## src/rtl/fetch_pkg.sv

```systemverilog
// Shared types and constants for the instruction fetch front end.
package fetch_pkg;

    typedef struct packed {
        logic [31:0] pc;
        logic [31:0] ir;
    } fetch_entry_t;

    localparam logic [31:0] NOP_INSN = 32'h0000_0013;
    localparam logic [31:0] PC_STEP  = 32'd4;

    localparam logic ENABLE  = 1'b1;
    localparam logic DISABLE = 1'b0;

    function automatic logic [31:0] align_pc(input logic [31:0] a);
        return {a[31:2], 2'b00};
    endfunction

endpackage

```

## src/rtl/fetch_fifo.sv

```systemverilog
// Circular buffer of fetched {pc, ir} entries with flush.
// Storage is registered; the head entry is read combinationally.
module fetch_fifo
    import fetch_pkg::*;
#(
    parameter int DEPTH = 4,
    localparam int AW = $clog2(DEPTH),
    localparam int CW = AW + 1
) (
    input  logic         clk,
    input  logic         rst,
    input  logic         flush_i,
    input  logic         push_i,
    input  fetch_entry_t din_i,
    input  logic         pop_i,
    output fetch_entry_t head_o,
    output logic         empty_o,
    output logic [CW-1:0] count_o
);

    fetch_entry_t  mem_q [DEPTH];
    logic [AW-1:0] wr_q, wr_d;
    logic [AW-1:0] rd_q, rd_d;
    logic [CW-1:0] cnt_q, cnt_d;
    logic          push_ok, pop_ok;

    assign pop_ok  = pop_i && (cnt_q != '0);
    assign push_ok = push_i && ((cnt_q != CW'(DEPTH)) || pop_ok);

    always_comb begin
        wr_d  = wr_q;
        rd_d  = rd_q;
        cnt_d = cnt_q;
        if (flush_i) begin
            wr_d  = '0;
            rd_d  = '0;
            cnt_d = '0;
        end else begin
            if (push_ok) wr_d = wr_q + AW'(1);
            if (pop_ok)  rd_d = rd_q + AW'(1);
            cnt_d = cnt_q + CW'(push_ok) - CW'(pop_ok);
        end
    end

    always_ff @(posedge clk) begin
        if (rst) begin
            wr_q  <= '0;
            rd_q  <= '0;
            cnt_q <= '0;
        end else begin
            wr_q  <= wr_d;
            rd_q  <= rd_d;
            cnt_q <= cnt_d;
        end
    end

    always_ff @(posedge clk) begin
        if (push_ok && !flush_i) mem_q[wr_q] <= din_i;
    end

    assign head_o  = mem_q[rd_q];
    assign empty_o = (cnt_q == '0);
    assign count_o = cnt_q;

endmodule

```

## src/rtl/fetch_unit.sv

```systemverilog
// Fetch front end: PC generation, imem requests, fetch queue and redirect.
// Define FETCH_BYPASS_EN to present a response arriving at an empty queue directly.
module fetch_unit
    import fetch_pkg::*;
#(
    parameter logic [31:0] RESET_PC = 32'h0000_8000,
    parameter int          DEPTH    = 4
) (
    input  logic        clk,
    input  logic        rst,
    output logic        imem_req,
    output logic [31:0] imem_addr,
    input  logic [31:0] imem_rdata,
    input  logic        br_taken,
    input  logic [31:0] br_target,
    output logic        dec_valid,
    input  logic        dec_ready,
    output logic [31:0] dec_pc,
    output logic [31:0] dec_ir
);

    localparam int CW = $clog2(DEPTH) + 1;

    logic [31:0]   pc_q, pc_d;
    logic [31:0]   rpc_q, rpc_d;
    logic          inflight_q, inflight_d;

    logic [CW-1:0] count;
    logic          empty;
    fetch_entry_t  head, resp;
    logic          hold_off, resp_ok, bypass_sel, push, pop;

    // A response landing in a redirect or reset cycle is the squashed one.
    assign hold_off = rst || br_taken;
    assign resp_ok  = inflight_q && !hold_off;
    assign resp     = '{pc: rpc_q, ir: imem_rdata};

    assign imem_req  = !hold_off
                     && ((count + CW'(inflight_q)) < CW'(DEPTH));
    assign imem_addr = pc_q;

`ifdef FETCH_BYPASS_EN
    assign bypass_sel = empty && resp_ok;
`else
    assign bypass_sel = DISABLE;
`endif

    always_comb begin
        dec_valid = DISABLE;
        dec_pc    = '0;
        dec_ir    = NOP_INSN;
        if (!hold_off) begin
            if (!empty) begin
                dec_valid = ENABLE;
                dec_pc    = head.pc;
                dec_ir    = head.ir;
            end else if (bypass_sel) begin
                dec_valid = ENABLE;
                dec_pc    = resp.pc;
                dec_ir    = resp.ir;
            end
        end
    end

    assign push = resp_ok && !(bypass_sel && dec_ready);
    assign pop  = !hold_off && !empty && dec_ready;

    always_comb begin
        pc_d       = pc_q;
        rpc_d      = rpc_q;
        inflight_d = imem_req;
        if (br_taken) begin
            pc_d = align_pc(br_target);
        end else if (imem_req) begin
            pc_d  = pc_q + PC_STEP;
            rpc_d = pc_q;
        end
    end

    always_ff @(posedge clk) begin
        if (rst) begin
            pc_q       <= RESET_PC;
            rpc_q      <= '0;
            inflight_q <= 1'b0;
        end else begin
            pc_q       <= pc_d;
            rpc_q      <= rpc_d;
            inflight_q <= inflight_d;
        end
    end

    fetch_fifo #(
        .DEPTH(DEPTH)
    ) u_fifo (
        .clk    (clk),
        .rst    (rst),
        .flush_i(br_taken),
        .push_i (push),
        .din_i  (resp),
        .pop_i  (pop),
        .head_o (head),
        .empty_o(empty),
        .count_o(count)
    );

endmodule

```

## config.mk

```make
export PLATFORM = ihp-sg13g2
export DESIGN_NAME = fetch_unit
export DESIGN_NICKNAME = d
export VERILOG_FILES = /design/src/rtl/fetch_pkg.sv /design/src/rtl/fetch_fifo.sv /design/src/rtl/fetch_unit.sv
export SDC_FILE = /design/constraint.sdc
export NUM_CORES = 1
export LEC_CHECK = 0
export ABC_AREA = 1
export BUFFER_PORTS_ARGS = -buffer_cell sg13g2_buf_2
export CAP_MARGIN = 0
export CORE_UTILIZATION = 59
export DETAILED_ROUTE_END_ITERATION = 10
export PLACE_DENSITY_LB_ADDON = 0.15
export SETUP_SLACK_MARGIN = 0.3
export SYNTH_ARGS = -nofsm -noshare
export SYNTH_HDL_FRONTEND = slang
export SYNTH_SLANG_ARGS = --single-unit
```

## constraint.sdc

```tcl
create_clock -name clk -period 2.3 [get_ports clk]
set_clock_uncertainty 0.15 [all_clocks]
set_input_delay 0.115 -clock clk [delete_from_list [all_inputs] [get_ports clk]]
set_output_delay 0.115 -clock clk [all_outputs]
set_load 0.05 [all_outputs]
```

==> results of run 1 <==
-- per-stage QoR --
step                setup slack, ns  setup TNS, ns  cell area [sq um]  hold slack (ns)
detailed placement           0.0607              0              31600            0.129
CTS                           0.119              0              34800           -0.181
floorplan                     0.114              0              29700           0.0943
global placement              0.158              0              31600            0.125
global route                -0.0432        -0.0432              34900           -0.173
finish                        0.106              0              34900           -0.156
-- power groups by stage --
stage          Clock (uW)  Sequential, uW  Combinational (uW)
3_5_place_dp            0            7980                 613
4_1_cts              4370            7920                 687
2_1_floorplan           0            8000                 406
6_report             4340            7920                 707
5_1_grt              4560            7940                 787
3_3_place_gp            0            7970                 595
-- critical path: cells and delay by family, from the launching register on --
family	cells	cell delay, ns
and+or+nand+nor	12	1.44
DFF	1	0.19
xor gates and xnor gates	1	0.09
AOI/OAI and AO/OA	1	0.08
buffers and inverters	1	0.12
-- per-layer routing --
metal | up-vias | routed length [um] | share of wire | global-route usage
Metal5 | - | 4 | 0.000074 | 0
Metal4 | 2 | 2110 | 0.039 | 0.00250
Metal3 | 368 | 22900 | 0.43 | 0.173
Metal2 | 6038 | 28800 | 0.54 | 0.283
Metal1 | 7064 | - | - | -
-- flip-flops by register name, indices dropped and copies added, names as in the netlist, named ones only --
signal          cells
u_fifo.mem_q      248
imem_addr          30
rpc_q              30
u_fifo.count_o      3
u_fifo.rd_q         2
u_fifo.wr_q         2
inflight_q          1
-- timing repair --
item | in CTS | in global routing
endpoints found under the setup margin | 9 | 50
pin swaps | 8 | 12
resized for setup | 2 | 21
endpoints found under the hold margin | 158 | 8
setup buffers | 16 | 8
-- kinds of logic (layout without fill, tap and decap cells) --
| group | Yosys count | count (layout) | share of synthesized area |
|---|---|---|---|
| flip-flops | 318 | 318 | 0.570 |
| XOR/XNOR | 9 | 9 | 0.00478 |
| other | 2 | 322 | 0.000531 |
| buffers and inverters | 295 | 664 | 0.0693 |
| AND/OR/NAND/NOR | 544 | 544 | 0.163 |
| AO/OA/AOI/OAI | 572 | 572 | 0.193 |
-- synth_stat cells (all sizes together), types with 8 or more instances --
cell type	count
a22oi	26
nand3	80
nor2	22
a21oi	189
inv	162
buf	132
dfrbpq	318
nand2b	127
nor3	12
nand2	286
o21ai	351
nor2b	8
xnor2	8
-- how the worst max path moves through the flow --
stage | from | end | slack [ns]
5_1_grt | imem_addr[3] | imem_addr[30] | -0.04
2_1_floorplan | imem_addr[3] | imem_addr[31] | 0.11
3_3_place_gp | imem_addr[3] | imem_addr[28] | 0.16
3_5_place_dp | imem_addr[3] | imem_addr[30] | 0.06
4_1_cts | imem_addr[2] | imem_addr[31] | 0.12
6_report | imem_addr[3] | imem_addr[30] | 0.11
-- cell type report --
cell class	count	area, sq um	share of cell area
Multi-Input combinational cell	1125	9870	0.283
Clock buffer	49	2030	0.0580
Timing Repair Buffer	452	4190	0.120
Inverter	162	891	0.0255
Clock inverter	1	7.26	0.000208
Sequential cell	318	15600	0.446
Tie cell	322	2340	0.0669
==> impl_results.md, run 1 <==
* Area growth from synthesis to layout at 27.8%
* CTS sink cnt at approximately 320
* Starting Density at 0.602
* WHS at -0.156 ns
* Clock buffer count from CTS at roughly 50
* Synthesis-stage register bit count at 318
* Slew Viols, Final at 0
* Gate Count Post-Synth at ~1700
* Commonest non-fill, non-tap cell in the layout: o21ai_1
* GPL Wtd Cong at between 0.5 and 0.6
* Sequential area share after synthesis at 0.570
* Num rows at 56
* Yosys top cell by area: dfrbpq_1
* Area share of the largest cell type after synthesis at 0.570
* Largest net degree at the start of global routing at 9
* CP Max Fanout at 3
* Die Footprint at 62600 sq um
* Final worst-path cycle share at 0.954
* Fin nets at 2498
* Syn_area_per_cell at 15.7 sq um
* Worst r2r dst: imem_addr[30]
* Finished Core Util at 0.769
* Ys Warns at 1
* Die Wd at ~250 um
* H-tree depth at 3
* First-pass GRT wire length at 85500 um
* CTS tree: done
* Req. time, crit path at 2.32 ns
* R2R cell count at 15
* Measured slew at the worst slew-check pin at about 0.28 ns
* Fin crit period at approximately 2.2 ns
* Most frequent cells in the layout: o21ai_1, tiehi, dfrbpq_1, nand2_1, buf_1
* Switching Power at around 2000 uW
* Internal cell power at between 10000 and 15000 uW
* Crit-path cells: nand2_2 > nor3_2 > nand4_1 > nor3_2 > buf_1 > nand2_2 > nor2_2 > nand3_1 > nor2_1 > nand4_1 > nor4_2 > nand3b_1 > xnor2_1 > nand2_1 > a21oi_1
* Number of DRC markers in iteration 0 at 749
* P_leak at between 0.8 and 0.9 uW
* Crit path launch type: flop
* Cell area after synthesis at around 27000 sq um
* HP Start: rst
* Wire per inst at between 20 and 25 um
* Fill cell count at a little under 2000
* Root Driver: buf_8
* Gr usage total at 0.112
* N_taps at 0
* Distinct cells, synth at 30
* Max_cap viols at 0
* Power Total at around 13000 uW
* Pwr Density at 371 nW/um^2
* Fmax at approximately 460 MHz
* Unrepaired setup endpoints after global routing: true
* Initial antenna violation count at 0
* Chip height at between 200 and 300 um
* Most used DFF post-synth: dfrbpq_1
* Via count at 13500
* Critical Path End Type: flop
* Clk pwr share at 0.335
* Skew-Pair Late Insertion Delay at around 0.31 ns
* Combinational power share at 0.055
* Vias/cell at approximately 5.5
* Share of post-route cells with drive strength above 1 at 0.106
* Remaining global-route overflow at 0
* Buffers on Ports at 159
* Crit path DAT at 2.22 ns
* Dpl hpwl at ~40000 um
* Slowest cell delay on critical path at 0.21 ns
* CP max-delay cell: nor4_2
* Max IR drop VDD at roughly 15 mV
* Core Area at roughly 45000 sq um
* IO Pins at 166
* WHS Endpoint: imem_addr[20]
* Worst Hold Depth at 2
* Final hold vios at 7
* Rel. slew slack at 0.887
* Switching Fraction at 0.157
* CP Class: flop to flop
* WL final at roughly 54000 um
* # diodes at 0
* Failing checks: hold timing
* Reg-to-Reg Start: imem_addr[3]
* Final Instance Count excl. Fillers at between 2000 and 2500
* 1st-pass router iterations at 4
* Flop2flop setup slack at approximately 0.11 ns
* Endpoints failing setup at 0
* Power share of the sequential group at 0.611
* DRC at 0
* Max-fanout violation count at 0
* Top post-synthesis cells by area: dfrbpq_1, o21ai_1, nand2_1
* Status: finished with violations
* Final antenna-violating net count at 0
* Number of global-route vias before repair at about 14000
* Hold buffer count at cts at between 60 and 70
* Longest Clk Path Bufs at 3
* Clock slew at reported path FFs at around 0.030 ns
* Worst hold path class: input port to flop
* Placed cells at approximately 2300
Power figures use the tool's default switching activity.
==> inputs of run 2 (changes only) <==
PLACE_DENSITY = 0.83   (was default)
PLACE_DENSITY_LB_ADDON = default   (was 0.15)
==> run 2 against run 1 <==
  * The flow now finishes without violations
  * Via count increased by 2.5%
  * Die area unchanged
  * Worst setup slack got worse by 0.021 ns
  * Critical path type unchanged
  * Highest routed layer unchanged
==> impl_results.md, run 2 (synthesis gave the netlist of run 1 again) <==
* Skew-Pair Late Insertion Delay at 0.30 ns (about the same)
* Gr usage total at 0.114 (+0.00274)
* Starting Density at 0.602 (unchanged)
* IO Pins at 166 (unchanged)
* Longest Clk Path Bufs at 3 (unchanged)
* Largest net degree at the start of global routing at 9 (unchanged)
* Max IR drop VDD at 28.0 mV (+87%)
* Number of DRC markers in iteration 0 at 1002 (+34%)
* Flop2flop setup slack at 0.09 ns (-0.02 ns)
* Most frequent cells in the layout: o21ai_1, tiehi, dfrbpq_1, nand2_1, buf_1
* Clock slew at reported path FFs at 0.02 ns (about the same)
* Num rows at 56 (unchanged)
* Setup TNS at 0 ns (unchanged)
* Clock buffer count from CTS at 49 (unchanged)
* Status: finished, final reports clean
* Reg-to-Reg Start: imem_addr[4]
* Fin nets at 2534 (+1.4%)
* Endpoints failing setup at 0 (unchanged)
* Crit path DAT at 2.24 ns (+0.02 ns)
* Fill cell count at 1849 (-4.2%)
* Final antenna-violating net count at 0 (unchanged)
* Fin crit period at 2.21 ns (+0.0210 ns)
* Number of global-route vias before repair at 13600 (+0.58%)
* Worst hold path class: input port to flop
* Final hold vios at 0 (-7)
* WHS Endpoint: imem_addr[14]
* Dpl ws at -0.00859 ns (-0.0693 ns)
* Max_cap viols at 0 (unchanged)
* P_leak at 0.875 uW (-0.31%)
* Pwr Density at 368 nW/um^2 (-0.91%)
* Initial antenna violation count at 0 (unchanged)
* Worst Hold Depth at 3 (+1)
* Req. time, crit path at 2.32 ns (about the same)
* Commonest non-fill, non-tap cell in the layout: o21ai_1
* Rel. slew slack at 0.863 (-0.0240)
* Max-fanout violation count at 0 (unchanged)
* # diodes at 0 (unchanged)
* CP Max Fanout at 3 (unchanged)
* GRT Metal2 Usage at 0.295 (+0.0119)
* N_taps at 0 (unchanged)
* Remaining global-route overflow at 0 (unchanged)
* Unrepaired setup endpoints after global routing: true
* Die Wd at 250 um (unchanged)
* Final worst-path cycle share at 0.963 (+0.00912)
* Metal3 GRT Util at 0.170 (-0.00302)
* CTS sink cnt at 318 (unchanged)
* HP Start: rst
* Wire per inst at 22.7 um (+2.6%)
* Measured slew at the worst slew-check pin at 0.344 ns (+0.0601 ns)
* GRT busiest layer: Metal2
* CTS tree: done
* H-tree depth at 3 (unchanged)
* R2R cell count at 17 (+2)
* Chip height at 250 um (unchanged)
* CP Class: flop to flop
* Reg area at 15600 sq um (unchanged)
* Max reg flops at 248 (unchanged)
* Via count at 13800 (+2.5%)
* WL final at 56000 um (+4.1%)
* Die Footprint at 62600 sq um (unchanged)
* Crit path launch type: flop
* Fmax at 452 MHz (-0.95%)
* Vias/cell at 5.60 (+0.99%)
* Slew Viols, Final at 0 (unchanged)
* Buffers on Ports at 159 (unchanged)
* Core Area at 45400 sq um (unchanged)
* Dpl hpwl at 39400 um (-1.1%)
* Metal4 Use GR at 0.00673 (+0.00423)
* First-pass GRT wire length at 87200 um (+1.9%)
* Largest Register: u_fifo.mem_q
* Root Driver: buf_8
* Worst r2r dst: imem_addr[22]
* GPL Wtd Cong at 0.549 (+1.1%)
* Area of the multi-input gates at 9890 sq um (+0.13%)
* Critical Path End Type: flop
* Final setup margin at 0.0855 ns (-0.0210 ns)
* Area growth from synthesis to layout at 29.3%
* 1st-pass router iterations at 4 (unchanged)
* Share of post-route cells with drive strength above 1 at 0.109 (+0.00332)
* DRC at 0 (unchanged)
==> run 2: changes by cell type in the layout (fill, tap and decap cells not counted), moves of 4 or more <==
cell,change
buf_2,+4
buf_1,+17
dlygate4sd3_1,+10
buf_4,+4
==> run 2: through the flow <==
stage               instance area (sq um)  power [uW]  hold slack, ns  utilization  std cells
global placement                    31600        8560           0.124        0.695       2281
floorplan                           29700        8400          0.0943            -       2060
CTS                                 35000       13000          0.0171        0.771       2435
global route                        35300       13300          0.0125        0.778       2465
finish                              35300       13000         0.00233        0.778       2465
detailed placement                  31600        8590           0.129        0.695       2281
==> run 2: worst max path at each step <==
| stage | startpoint | end | slack (ns) | depth (start not counted) |
|---|---|---|---|---|
| after floorplan | imem_addr[3] | imem_addr[31] | 0.11 | 15 |
| after global placement | imem_addr[3] | imem_addr[31] | 0.13 | 14 |
| after detailed placement | imem_addr[3] | imem_addr[31] | -0.009 | 14 |
| after CTS | imem_addr[2] | imem_addr[31] | 0.21 | 15 |
| after global routing | imem_addr[5] | imem_addr[30] | -0.02 | 15 |
| final | imem_addr[4] | imem_addr[22] | 0.09 | 17 |
==> run 2: where the power goes <==
group | internal [uW] | switching, uW
registers | 7830 | 97.5
clock network | 2810 | 1530
logic | 303 | 440
==> run 2: critical path, stage by stage (launching register included) <==
cell	delay, ns
dfrbpq_2	0.18
inv_1	0.05
nor3_2	0.11
nand4_1	0.17
nor3_2	0.12
nand4_1	0.18
nor3_2	0.13
nand3_1	0.18
buf_1	0.12
buf_1	0.07
buf_1	0.06
buf_1	0.07
buf_2	0.07
buf_1	0.06
buf_2	0.08
o21ai_1	0.11
nand3_1	0.09
a21oi_1	0.08
==> run 2: timing repair <==
action	in CTS	in global routing
setup buffers	30	31
setup endpoints to repair	13	59
hold buffers	74	0
pin swaps	8	13
hold endpoints to repair	160	0
resized for setup	1	34
==> run 2: cell type report <==
| type | instances | share of cell area |
|---|---|---|
| clock buffers | 49 | 0.0574 |
| clock inverters | 1 | 0.000205 |
| inverters | 162 | 0.0252 |
| multi-input cells | 1125 | 0.280 |
| flip-flops and latches | 318 | 0.441 |
| tie cells | 322 | 0.0661 |
| repair buffers | 488 | 0.130 |
==> run 2: metal layers <==
layer / wire (um) / up-vias / share of wire
Metal5: 5 / - / 0.000089
Metal1: - / 7137 / -
Metal2: 30100 / 6158 / 0.54
Metal4: 2960 / 2 / 0.053
Metal3: 23000 / 510 / 0.41
